--- src/rtl/uart_tx_arbiter.sv ---
// Round-robin arbiter letting four byte requesters share one UART transmitter.
// Optional WAIT_DONE abort timer is compiled in with `define UART_TX_TIMEOUT_EN.
module uart_tx_arbiter #(
    parameter int          NUM_REQ        = 4,
    parameter logic [15:0] TIMEOUT_CYCLES = 16'd50000
) (
    input  logic                 pClk,
    input  logic                 pReset,
    input  logic                 enable,
    input  logic [NUM_REQ-1:0]   req,
    input  logic [8*NUM_REQ-1:0] req_data,
    input  logic                 TxDone,
    output logic [NUM_REQ-1:0]   gnt,
    output logic                 TxEn,
    output logic [7:0]           TxData,
    output logic                 busy,
    output logic [1:0]           owner,
    output logic                 timeout_err
);

    typedef enum logic [1:0] {
        IDLE      = 2'd0,
        START     = 2'd1,
        WAIT_DONE = 2'd2
    } state_t;

    state_t             state, stateNxt;
    logic [NUM_REQ-1:0] gntNxt;
    logic               txEnNxt;
    logic [7:0]         txDataNxt;
    logic               busyNxt;
    logic [1:0]         ownerNxt;
    logic               timeoutNxt;
    logic [1:0]         winner;

`ifdef UART_TX_TIMEOUT_EN
    logic [15:0]        waitCnt, waitCntNxt;
`endif

    if (TIMEOUT_CYCLES == 16'd0) begin : gBadTimeout
        $error("TIMEOUT_CYCLES must be nonzero");
    end

    // Nearest requesting index above the last owner, wrapping back to the owner itself.
    function automatic logic [1:0] pickWinner(input logic [NUM_REQ-1:0] r, input logic [1:0] last);
        logic       found;
        logic [1:0] idx;
        found      = 1'b0;
        pickWinner = last;
        for (int k = 1; k <= NUM_REQ; k++) begin
            idx = last + k[1:0];
            if (!found && r[idx]) begin
                pickWinner = idx;
                found      = 1'b1;
            end
        end
    endfunction

    always_comb begin
        stateNxt   = state;
        gntNxt     = '0;
        txEnNxt    = 1'b0;
        txDataNxt  = TxData;
        ownerNxt   = owner;
        timeoutNxt = 1'b0;
        winner     = pickWinner(req, owner);
`ifdef UART_TX_TIMEOUT_EN
        waitCntNxt = waitCnt;
`endif
        unique case (state)
            IDLE: begin
                if (enable && (|req)) begin
                    stateNxt       = START;
                    txDataNxt      = req_data[8*winner +: 8];
                    ownerNxt       = winner;
                    gntNxt[winner] = 1'b1;
                    txEnNxt        = 1'b1;
                end
            end
            START: begin
                stateNxt = WAIT_DONE;
`ifdef UART_TX_TIMEOUT_EN
                waitCntNxt = '0;
`endif
            end
            WAIT_DONE: begin
                if (TxDone) begin
                    stateNxt = IDLE;
`ifdef UART_TX_TIMEOUT_EN
                end else if (waitCnt == TIMEOUT_CYCLES - 16'd1) begin
                    stateNxt   = IDLE;
                    timeoutNxt = 1'b1;
                end else begin
                    waitCntNxt = waitCnt + 16'd1;
`endif
                end
            end
            default: stateNxt = IDLE;
        endcase
        busyNxt = (stateNxt != IDLE);
    end

    // Registered outputs are loaded from the next-state decode so they align with the state.
    always_ff @(posedge pClk) begin
        if (!pReset) begin
            state       <= IDLE;
            gnt         <= '0;
            TxEn        <= 1'b0;
            TxData      <= 8'h00;
            busy        <= 1'b0;
            owner       <= 2'd3;
            timeout_err <= 1'b0;
        end else begin
            state       <= stateNxt;
            gnt         <= gntNxt;
            TxEn        <= txEnNxt;
            TxData      <= txDataNxt;
            busy        <= busyNxt;
            owner       <= ownerNxt;
            timeout_err <= timeoutNxt;
        end
    end

`ifdef UART_TX_TIMEOUT_EN
    always_ff @(posedge pClk) begin
        if (!pReset) begin
            waitCnt <= '0;
        end else begin
            waitCnt <= waitCntNxt;
        end
    end
`endif

endmodule

--- config.mk ---
export PLATFORM = asap7
export DESIGN_NAME = uart_tx_arbiter
export DESIGN_NICKNAME = d
export VERILOG_FILES = /design/src/rtl/uart_tx_arbiter.sv
export SDC_FILE = /design/constraint.sdc
export NUM_CORES = 1
export LEC_CHECK = 0
export BUFFER_PORTS_ARGS = -buffer_cell BUFx4_ASAP7_75t_R
export CORE_MARGIN = 1
export CORE_UTILIZATION = 43
export CORNER = BC
export DETAILED_ROUTE_END_ITERATION = 10
export PLACE_DENSITY = 0.74
export SLEW_MARGIN = 20
export SYNTH_ARGS = -nofsm -noshare
export SYNTH_HDL_FRONTEND = slang
export SYNTH_SLANG_ARGS = --single-unit
--- constraint.sdc ---
# times in ps, capacitances in fF
create_clock -name pClk -period 170 [get_ports pClk]
set_clock_uncertainty 10 [all_clocks]
set_input_delay 8.5 -clock pClk [delete_from_list [all_inputs] [get_ports pClk]]
set_output_delay 8.5 -clock pClk [all_outputs]
set_load 2 [all_outputs]
==> results.yml, run 1 <==
run_status:
  status: "finished, violations left"
  violations: "setup timing"
clock_tree:
  path_clk_slew_ps: 24
  htree_levels: 1
  root_buffer: "BUFx2"
  clockBufferDepth: 2
  tritoncts: "built"
  numCtsBuffers: 3
  clock-sinks: 18
  clk_latency_ps: 33
placement:
  place_ws_ps: -18.12
  place_congestion: 0.5118
  place_hpwl_um: 317.2
  io_buffer_count: 55
  placed_area_um2: 23.04
  place_inst: 230
power_and_ir_drop:
  peakVddDrop_v: 0.005484
  power_w: 0.0004956
  powerDensity_nw_per_um2: 20030
  p_leak_nw: 17.20
global_route:
  grt_max_degree: 18
  grt_pass1_wl_um: 654
  grt_pass1_vias: 1474
  grt_use_total_pct: 7.878
  gr-total-overflow: 0
cells_and_area:
  n_fill_cell: 179
  fin_area_um2: 24.74
  drive_above_1_share_pct: 61.08
  instances_no_fill: 245
  final_common_cell: "BUFx4"
  fin_nets: 244
  final_cell_mix: "BUFx4, INVx1, DFFHQNx1"
  area_delta_synth_final_pct: 59.04
  antenna_cells: 0
timing:
  period_needed_ps: 186.3
  rsz0062_at_grt: "yes"
  setup_ws_ps: -16.32
  worst_pin_slew_ps: 35.53
  hold_viol: 0
  hold_ws_ps: 2.324
  maxSlewViolCount: 0
  setup_viol: 12
  period_share_pct: 109.6
  max_slew_margin_pct: 88.90
  max_freq_mhz: 5367
logic_synthesis:
  synth.area.top_cells: "DFFHQNx1, AO221x1, OA211x2, AND2x2, AO21x1"
  syn-num-nets: 168
  synth_warnings: 1
  yosysSeqAreaShare_pct: 33.74
  yosys.area.top_type: "DFFHQNx1"
  synth_flop_cell: "DFFHQNx1"
  postSynthCellCount: 128
  synth_top_area_share_pct: 33.74
  ys_types: 27
  synth_area_per_cell_um2: 0.1215
  synth_async_sr_flop_share_pct: 0
  synth-seq-cells: 18
  syn_area_um2: 15.56
critical_path:
  critPathMaxFanout: 5
  cp_cell_sequence: "NAND2x1, OA211x2, AO21x2, NAND2x2, AO221x1, OA211x2"
  r2r-start: "owner[0]"
  r2r_slack_ps: -16
  slowest_stage: "DFFHQNx1"
  timing.critical_path.mode_cell: "OA211x2"
  path_buf_inv: 0
  r2r-end: "TxData[3]"
  critPathCaptureType: "flop"
  cp.required_ps: 186
  crit_family: "compound AO/OA/AOI/OAI gates"
  worstSetupPathType: "flop to flop"
  r2r_cells: 6
  cp.arrival_ps: 202
  critical_path.max_stage_delay_ps: 50
  cp-start-kind: "flop"
worst_hold_path:
  hold_depth: 3
  hold_start: "req_data[24]"
  hold_end: "TxData[0]"
  hp-class: "input pin to flop"
detailed_routing:
  wl_m4_um: 47
  firstDrtPassIters: 2
  drt_iter0_drc: 27
  vias: 1526
  drtAntennaViolNets: 0
  drc: 0
  avgViaCountPerCell: 6.229
  wl_um: 409
  wl_m2_um: 139
  m3_length_um: 193
  wire_per_inst_um: 1.669
die:
  fp.coreArea_um2: 33.68
  die_w_um: 8.014
  start_util_pct: 46.19
  io_pins: 57
  rows: 21
  die_h_um: 8.014
  die_area_um2: 64.22
job:
  drv_cap: 0
-- per-layer routing --
metal / vias to the layer above / share of wire (%) / GRT usage (%)
M4: 33 / 11 / 2.891
M2: 773 / 34 / 15.85
M3: 122 / 47 / 15.79
M7: - / 0 / 0
M1: 598 / - / -
M6: 0 / 0 / 0
M5: 0 / 6.8 / 4.082
-- worst reg2reg max path, stage delays in order, from the launching register on --
cell      delay, ps
DFFHQNx1         50
NAND2x1          10
OA211x2          26
AO21x2           27
NAND2x2          18
AO221x1          19
OA211x2          20
-- how the worst max path moves through the flow --
stage | from | endpoint | slack [ps] | cells after the start
3_3_place_gp | owner[0] | TxData[0] | -14 | 6
6_report | owner[0] | TxData[3] | -16 | 6
4_1_cts | owner[0] | TxData[0] | -14 | 6
3_5_place_dp | owner[0] | TxData[0] | -18 | 6
2_1_floorplan | owner[1] | TxData[0] | -16 | 6
5_1_grt | owner[0] | TxData[5] | -20 | 6
-- what timing repair did --
item | in CTS | in global routing
hold buffers | 3 | 0
setup buffers | 0 | 6
pin swaps | 6 | 9
endpoints found under the hold margin | 6 | 0
resized for setup | 3 | 1
gates cloned | 2 | 0
setup endpoints to repair | 11 | 14
-- cell families (layout without fill, tap and decap cells) --
logic type / count (synthesis) / in the layout / share of synthesized area, %
other: 1 / 1 / 0.2812
buffers and inverters: 30 / 103 / 11.06
AO/OA/AOI/OAI: 41 / 41 / 29.71
flip-flops: 18 / 18 / 33.74
AND/OR/NAND/NOR: 38 / 40 / 25.21
-- state kept, by name (all words and copies together), names as in the netlist --
name and count:
gnt 4, owner 2, busy 1, state 2, TxData 8, TxEn 1
-- area by class of cell --
type | instances | area [um2] | share of cell area (%)
Tie cell | 1 | 0.04374 | 0.1768
Multi-Input combinational cell | 81 | 9.054 | 36.59
Sequential cell | 18 | 5.263 | 21.27
Clock buffer | 4 | 0.3353 | 1.355
Timing Repair Buffer | 77 | 7.786 | 31.47
Inverter | 22 | 1.035 | 4.184
Tap cell | 42 | 1.225 | 4.950
-- metrics by stage --
| stage | utilization, % | TNS (ps) |
|---|---|---|
| 2_1_floorplan | - | -131.6 |
| 3_3_place_gp | 68.40 | -125.9 |
| 3_5_place_dp | 68.40 | -156.3 |
| 4_1_cts | 71.39 | -115.0 |
| 5_1_grt | 73.46 | -187.6 |
| 6_report | 73.46 | -131.4 |
-- cells in the mapped netlist, types with 2 or more instances --
master	instances
INVx1	20
DFFHQNx1	18
AND2x2	10
AO21x1	10
OA211x2	9
AND4x1	8
AO221x1	8
OA21x2	8
AND3x1	5
NAND2x1	5
BUFx3	4
BUFx2	3
AND2x4	2
AO21x2	2
NAND2x2	2
OAI21x1	2
OR3x1	2
-- where the power goes --
group	internal (W)	total [W]	switching, W	leakage, nW
Clock	0.0000381	0.0000892	0.0000510	0.217
Combinational	0.000130	0.000220	0.0000899	14.1
Sequential	0.000180	0.000187	0.00000699	2.88
No activity file was read; power rests on OpenSTA's default activity.
==> run 2, diff against run 1 <==
--- a/config.mk
+++ b/config.mk
@@ -5,12 +5,14 @@
 export SDC_FILE = /design/constraint.sdc
 export NUM_CORES = 1
 export LEC_CHECK = 0
+export ABC_AREA = 1
 export BUFFER_PORTS_ARGS = -buffer_cell BUFx4_ASAP7_75t_R
 export CORE_MARGIN = 1
-export CORE_UTILIZATION = 43
+export CORE_UTILIZATION = 52
 export CORNER = BC
 export DETAILED_ROUTE_END_ITERATION = 10
-export PLACE_DENSITY = 0.74
+export PLACE_DENSITY = 0.79
+export SETUP_SLACK_MARGIN = 20.0
 export SLEW_MARGIN = 20
 export SYNTH_ARGS = -nofsm -noshare
 export SYNTH_HDL_FRONTEND = slang
==> constraint.sdc (replaced) <==
# times in ps, capacitances in fF
create_clock -name pClk -period 190 [get_ports pClk]
set_clock_uncertainty 10 [all_clocks]
set_input_delay 9.5 -clock pClk [delete_from_list [all_inputs] [get_ports pClk]]
set_output_delay 9.5 -clock pClk [all_outputs]
set_load 2 [all_outputs]
==> run 2 against run 1 <==
Against the previous run:
- the flow now finishes without violations
- sequential share of layout area shrank 4.5 points
- synthesized cell count grew 38%
- via count grew 19%
- combinational power grew 44%
- die area grew 11%
- hold slack gained 0.31 ps
- final cell count grew 25%
- clock-buffer cell count shrank 1
- maximum frequency shrank 1.8%
- register-to-register slack gained 17 ps
- global-route usage grew 1.2 points
- largest cell class unchanged
- largest power group unchanged
==> results.yml, run 2 <==
clock_tree:
  htree_levels: 1
  numCtsBuffers: 3
  path_clk_slew_ps: 21
  root_buffer: "BUFx2"
  clockBufferDepth: 2
  clk_latency_ps: 32
  clock-sinks: 18
  tritoncts: "built"
power_and_ir_drop:
  power_frac_seq_pct: 30.6
  p_int_w: 0.0003281
  peakVddDrop_v: 0.006930
  p_comb_share_pct: 57.9
  power_w: 0.0005469
  powerDensity_nw_per_um2: 17530
  p_sw_w: 0.0002188
  clkPwrFrac_pct: 11.5
  switching_share_pct: 40.00
  p_leak_nw: 18.87
die:
  rows: 23
  fp.coreArea_um2: 39.91
  die_h_um: 8.457
  start_util_pct: 54.33
  die_area_um2: 71.52
  io_pins: 57
  die_w_um: 8.457
detailed_routing:
  wire_per_inst_um: 1.556
  avgViaCountPerCell: 5.915
  drt_iter0_drc: 32
  drc: 0
  wl_um: 476
  vias: 1810
  firstDrtPassIters: 4
  drtAntennaViolNets: 0
cells_and_area:
  fin_area_um2: 31.20
  top_regs: "TxData x8, gnt x4"
  drive_above_1_share_pct: 44.62
  largest_register_ff_count: 8
  final_cell_mix: "BUFx4, AOI21x1, INVx1"
  seq_area_um2: 5.249
  n_fill_cell: 219
  fin_nets: 302
  regMostFlops: "TxData"
  multiInputGateArea_um2: 13.44
  area_delta_synth_final_pct: 43.92
  antenna_cells: 0
  final_common_cell: "BUFx4"
logic_synthesis:
  synthAdderAreaFrac_pct: 0
  synth_async_sr_flop_share_pct: 0
  synth-seq-cells: 18
  synth_flop_cell: "DFFHQNx1"
  synth_area_per_cell_um2: 0.1232
  synth_xor_area_share_pct: 0
  synth_compound_area_share_pct: 33.29
  netlist_top_cells_count: "AOI21x1, INVx1, OAI21x1, DFFHQNx1, NAND3x1"
  synth_most_common_cell: "AOI21x1"
  syn_area_um2: 21.68
  postSynthCellCount: 176
  yosys.area.top_type: "DFFHQNx1"
  synth_comb_area_leader: "compound AO/OA/AOI/OAI gates"
  ys_types: 25
  synth.area.top_cells: "DFFHQNx1, AOI21x1, OAI21x1, NAND3x1, AO21x1"
  yosys.area_share.simple_pct: 27.84
  syn-num-nets: 216
  synth_warnings: 1
  yosysSeqAreaShare_pct: 24.21
  synth_top_area_share_pct: 24.21
global_route:
  grt_pass1_wl_um: 823
  grt_max_degree: 16
  grt_pass1_vias: 1902
  gr-total-overflow: 0
  grt_use_total_pct: 9.076
timing:
  maxSlewViolCount: 0
  worst_pin_slew_ps: 53.30
  period_share_pct: 99.90
  tns_ps: 0
  setup_viol: 0
  rsz0062_at_grt: "yes"
  hold_viol: 0
  max_freq_mhz: 5268
  max_slew_margin_pct: 83.34
  period_needed_ps: 189.8
critical_path:
  worstSetupPathType: "flop to flop"
  critPathMaxFanout: 15
  cp.required_ps: 204
  cp-start-kind: "flop"
  r2r_slack_ps: 0.2
  cp.arrival_ps: 204
  critPathCaptureType: "flop"
placement:
  place_hpwl_um: 405.2
  io_buffer_count: 55
  place_congestion: 0.4804
  placed_area_um2: 28.94
worst_hold_path:
  hp-class: "input pin to flop"
job:
  drv_cap: 0
run_status:
  status: "finished, final reports clean"
-- run 2: cell types whose count changed after synthesis, sizes merged, moves of 9 or more --
cell	before	now
OA211	9	0
NAND3	1	15
AOI21	0	27
NOR2	1	16
OAI21	2	22
-- run 2: repair_timing --
item | 4_1_cts | 5_1_grt
hold buffers | 19 | 0
endpoints found under the hold margin | 13 | 0
resized for setup | 2 | 0
endpoints found under the setup margin | 9 | 14
setup buffers | 3 | 1
cloned | 0 | 0
pin swaps | 6 | 8
-- run 2: stage by stage --
stage / cells / hold WS [ps] / utilization (%) / worst slack (ps)
after floorplan: 176 / 2.551 / - / -5.729
after global placement: 280 / 22.88 / 72.52 / 0.2578
after detailed placement: 280 / 23.00 / 72.52 / -5.047
after CTS: 305 / 2.930 / 77.97 / -0.7404
after global routing: 306 / 3.415 / 78.19 / -4.169
final: 306 / 2.636 / 78.19 / 0.1890
-- run 2: cell type report --
class	instances	share of cell area, %
clock buffer	3	0.7009
inverter	30	4.766
multi-input combinational	115	43.08
sequential	18	16.82
tap	46	4.299
tie	1	0.1402
timing repair buffer	93	30.19
-- run 2: worst paths after layout --
path | startpoint | to | cells after the start
hold reg to reg | TxData[2] | TxData[2] | 2
hold / removal | pReset | TxEn | 4
setup / recovery | owner[1] | TxData[6] | 11
setup reg to reg | owner[1] | TxData[6] | 11
-- run 2: kinds of logic after synthesis --
kind of cell,Yosys count
AOI/OAI and AO/OA,65
buffers and inverters,42
DFF,18
other,1
and+or+nand+nor,50
-- run 2: worst max-delay path: stages (launching register included) --
cell	delay, ps
DFFHQNx1	40
BUFx6f	19
NAND2x2	9
INVx2	7
NOR2x2	10
INVx2	6
AOI21x1	9
BUFx6f	20
OAI21x1	11
AOI21x1	11
NOR2x1	12
AOI21x1	10
-- run 2: power groups by stage --
stage	logic [W]	registers (W)	clock network, W
4_1_cts	0.000315	0.000167	0.0000636
5_1_grt	0.000329	0.000168	0.0000670
6_report	0.000317	0.000167	0.0000628
3_5_place_dp	0.000295	0.000173	0
3_3_place_gp	0.000291	0.000173	0
2_1_floorplan	0.000215	0.000172	0
-- run 2: routing by layer --
layer	part of all wire, %	routed length [um]	vias to the layer above	track usage, %
M7	0	0	-	0
M6	0	0	0	0
M5	6.5	31	0	4.033
M4	8.4	40	31	2.761
M3	52	246	110	18.94
M2	33	157	930	18.45
M1	-	-	739	-
==> run 3, diff against run 2 <==
--- a/config.mk
+++ b/config.mk
@@ -7,13 +7,15 @@
 export LEC_CHECK = 0
 export ABC_AREA = 1
 export BUFFER_PORTS_ARGS = -buffer_cell BUFx4_ASAP7_75t_R
+export CELL_PAD_IN_SITES_DETAIL_PLACEMENT = 2
+export CELL_PAD_IN_SITES_GLOBAL_PLACEMENT = 2
 export CORE_MARGIN = 1
-export CORE_UTILIZATION = 52
+export CORE_UTILIZATION = 31
 export CORNER = BC
 export DETAILED_ROUTE_END_ITERATION = 10
-export PLACE_DENSITY = 0.79
+export PLACE_DENSITY = 0.78
 export SETUP_SLACK_MARGIN = 20.0
-export SLEW_MARGIN = 20
+export SLEW_MARGIN = 40
 export SYNTH_ARGS = -nofsm -noshare
 export SYNTH_HDL_FRONTEND = slang
 export SYNTH_SLANG_ARGS = --single-unit
==> run 3 against run 2 <==
Against the previous run:
- the flow now finishes with violations (setup timing)
- sequential share of layout area decreased by 0.33 points
- non-clock buffer count increased by 4
- global-route usage decreased by 2.3 points
- final cell count increased by 6.2%
- clock-buffer cell count increased by 1
- clock power increased by 31%
- sequential cell count unchanged
- hold slack got worse by 0.36 ps
- critical endpoint is now TxData[2]
- highest routed layer unchanged
==> results.yml, run 3 (synthesis gave the netlist of run 2 again) <==
worst_hold_path:
  hp-class: "input pin to flop"
job:
  drv_cap: 0
timing:
  tns_ps: -41.20
  rsz0062_at_grt: "yes"
  worst_pin_slew_ps: 55.50
  hold_ws_ps: 2.276
  setup_viol: 12
  period_needed_ps: 194.8
  setup_ws_ps: -4.838
  max_slew_margin_pct: 82.66
  max_freq_mhz: 5132
  period_share_pct: 102.5
  maxSlewViolCount: 0
  hold_viol: 0
detailed_routing:
  drt_iter0_drc: 21
  drtAntennaViolNets: 0
  wl_m2_um: 223
  wl_um: 555
  drc: 0
  vias: 1792
  avgViaCountPerCell: 5.514
  wl_m4_um: 34
  m3_length_um: 268
  firstDrtPassIters: 2
  wire_per_inst_um: 1.708
cells_and_area:
  fin_nets: 306
  regMostFlops: "TxData"
  final_common_cell: "BUFx4"
  finish.utilization_pct: 47.38
  drive_above_1_share_pct: 46.04
  largest_register_ff_count: 8
  area_delta_synth_final_pct: 47.21
  final_cell_mix: "BUFx4, AOI21x1, INVx1, BUFx2, OAI21x1"
  top_regs: "TxData x8, gnt x4"
  antenna_cells: 0
run_status:
  violations: "setup timing"
  status: "finished, violations left"
global_route:
  grt_use_total_pct: 6.797
  gr-total-overflow: 0
  grt_pass1_wl_um: 935
  grt_pass1_vias: 1938
  grt_max_degree: 11
clock_tree:
  clockBufferDepth: 2
  numCtsBuffers: 3
  tritoncts: "built"
  root_buffer: "BUFx2"
  clock-sinks: 18
  htree_levels: 1
  path_clk_slew_ps: 25
  clk_latency_ps: 35
die:
  die_w_um: 10.36
  fp.coreArea_um2: 67.36
  die_area_um2: 107.4
  die_h_um: 10.36
  rows: 30
  start_util_pct: 32.19
  io_pins: 57
placement:
  place_hpwl_um: 439.6
  place_congestion: 0.4985
  io_buffer_count: 55
power_and_ir_drop:
  peakVddDrop_v: 0.004213
  p_leak_nw: 19.12
  powerDensity_nw_per_um2: 17930
critical_path:
  cp-start-kind: "flop"
  critPathCaptureType: "flop"
  worstSetupPathType: "flop to flop"
  cp.arrival_ps: 211
  critPathMaxFanout: 5
  cp.required_ps: 206
## run 3: repair_timing
item                                    4_1_cts  5_1_grt
cloned                                        2        0
setup buffers                                 2        2
endpoints found under the setup margin       14       15
endpoints found under the hold margin        13        0
pin swaps                                     9        7
gates resized for setup                       4        2
hold buffers                                 20        0
## run 3: worst max-delay path: stages, from the launching register on
cell,delay (ps)
DFFHQNx2,52
BUFx6f,20
INVx5,7
NAND2x2,7
OAI21x1,9
AOI21x1,18
BUFx3,22
OAI21x1,9
AOI21x1,10
NOR2x1,10
AOI21x1,9
## run 3: path summary, 6_finish.rpt
path	slack, ps	depth (start not counted)	startpoint	to
max reg2reg	-5	10	owner[1]	TxData[2]
min reg2reg	36	2	TxData[6]	TxData[6]
min	2	5	req_data[29]	TxData[5]
max	-5	10	owner[1]	TxData[2]
## run 3: final cells by class
type / instances / area [um2]
Tie cell: 1 / 0.04374
Multi-Input combinational cell: 115 / 13.37
Timing Repair Buffer: 97 / 9.667
Inverter: 30 / 1.487
Fill cell: 488 / 35.44
Sequential cell: 18 / 5.263
Clock buffer: 4 / 0.3353
Tap cell: 60 / 1.750
## run 3: metrics by stage
step,power (W),instance area (um2),instances,setup slack (ps)
4_1_cts,0.0005713,31.65,323,-4.825
2_1_floorplan,0.0003867,21.72,176,-5.729
3_5_place_dp,0.0004750,29.44,295,-8.209
5_1_grt,0.0005934,31.92,325,-11.68
6_report,0.0005721,31.92,325,-4.838
3_3_place_gp,0.0004721,29.44,295,-6.107
## run 3: routing by layer
metal	part of all wire, %	global-route usage (%)
M2	40	14.35
M3	48	13.65
M4	6.1	2.380
M5	5.0	2.669
M6	0	0
M7	0	0
## run 3: power by group
group	internal (W)	switching (W)	total, W
sequential	0.000161	0.00000793	0.000169
combinational	0.000150	0.000171	0.000321
clock	0.0000341	0.0000484	0.0000825
total	0.000345	0.000227	0.000572
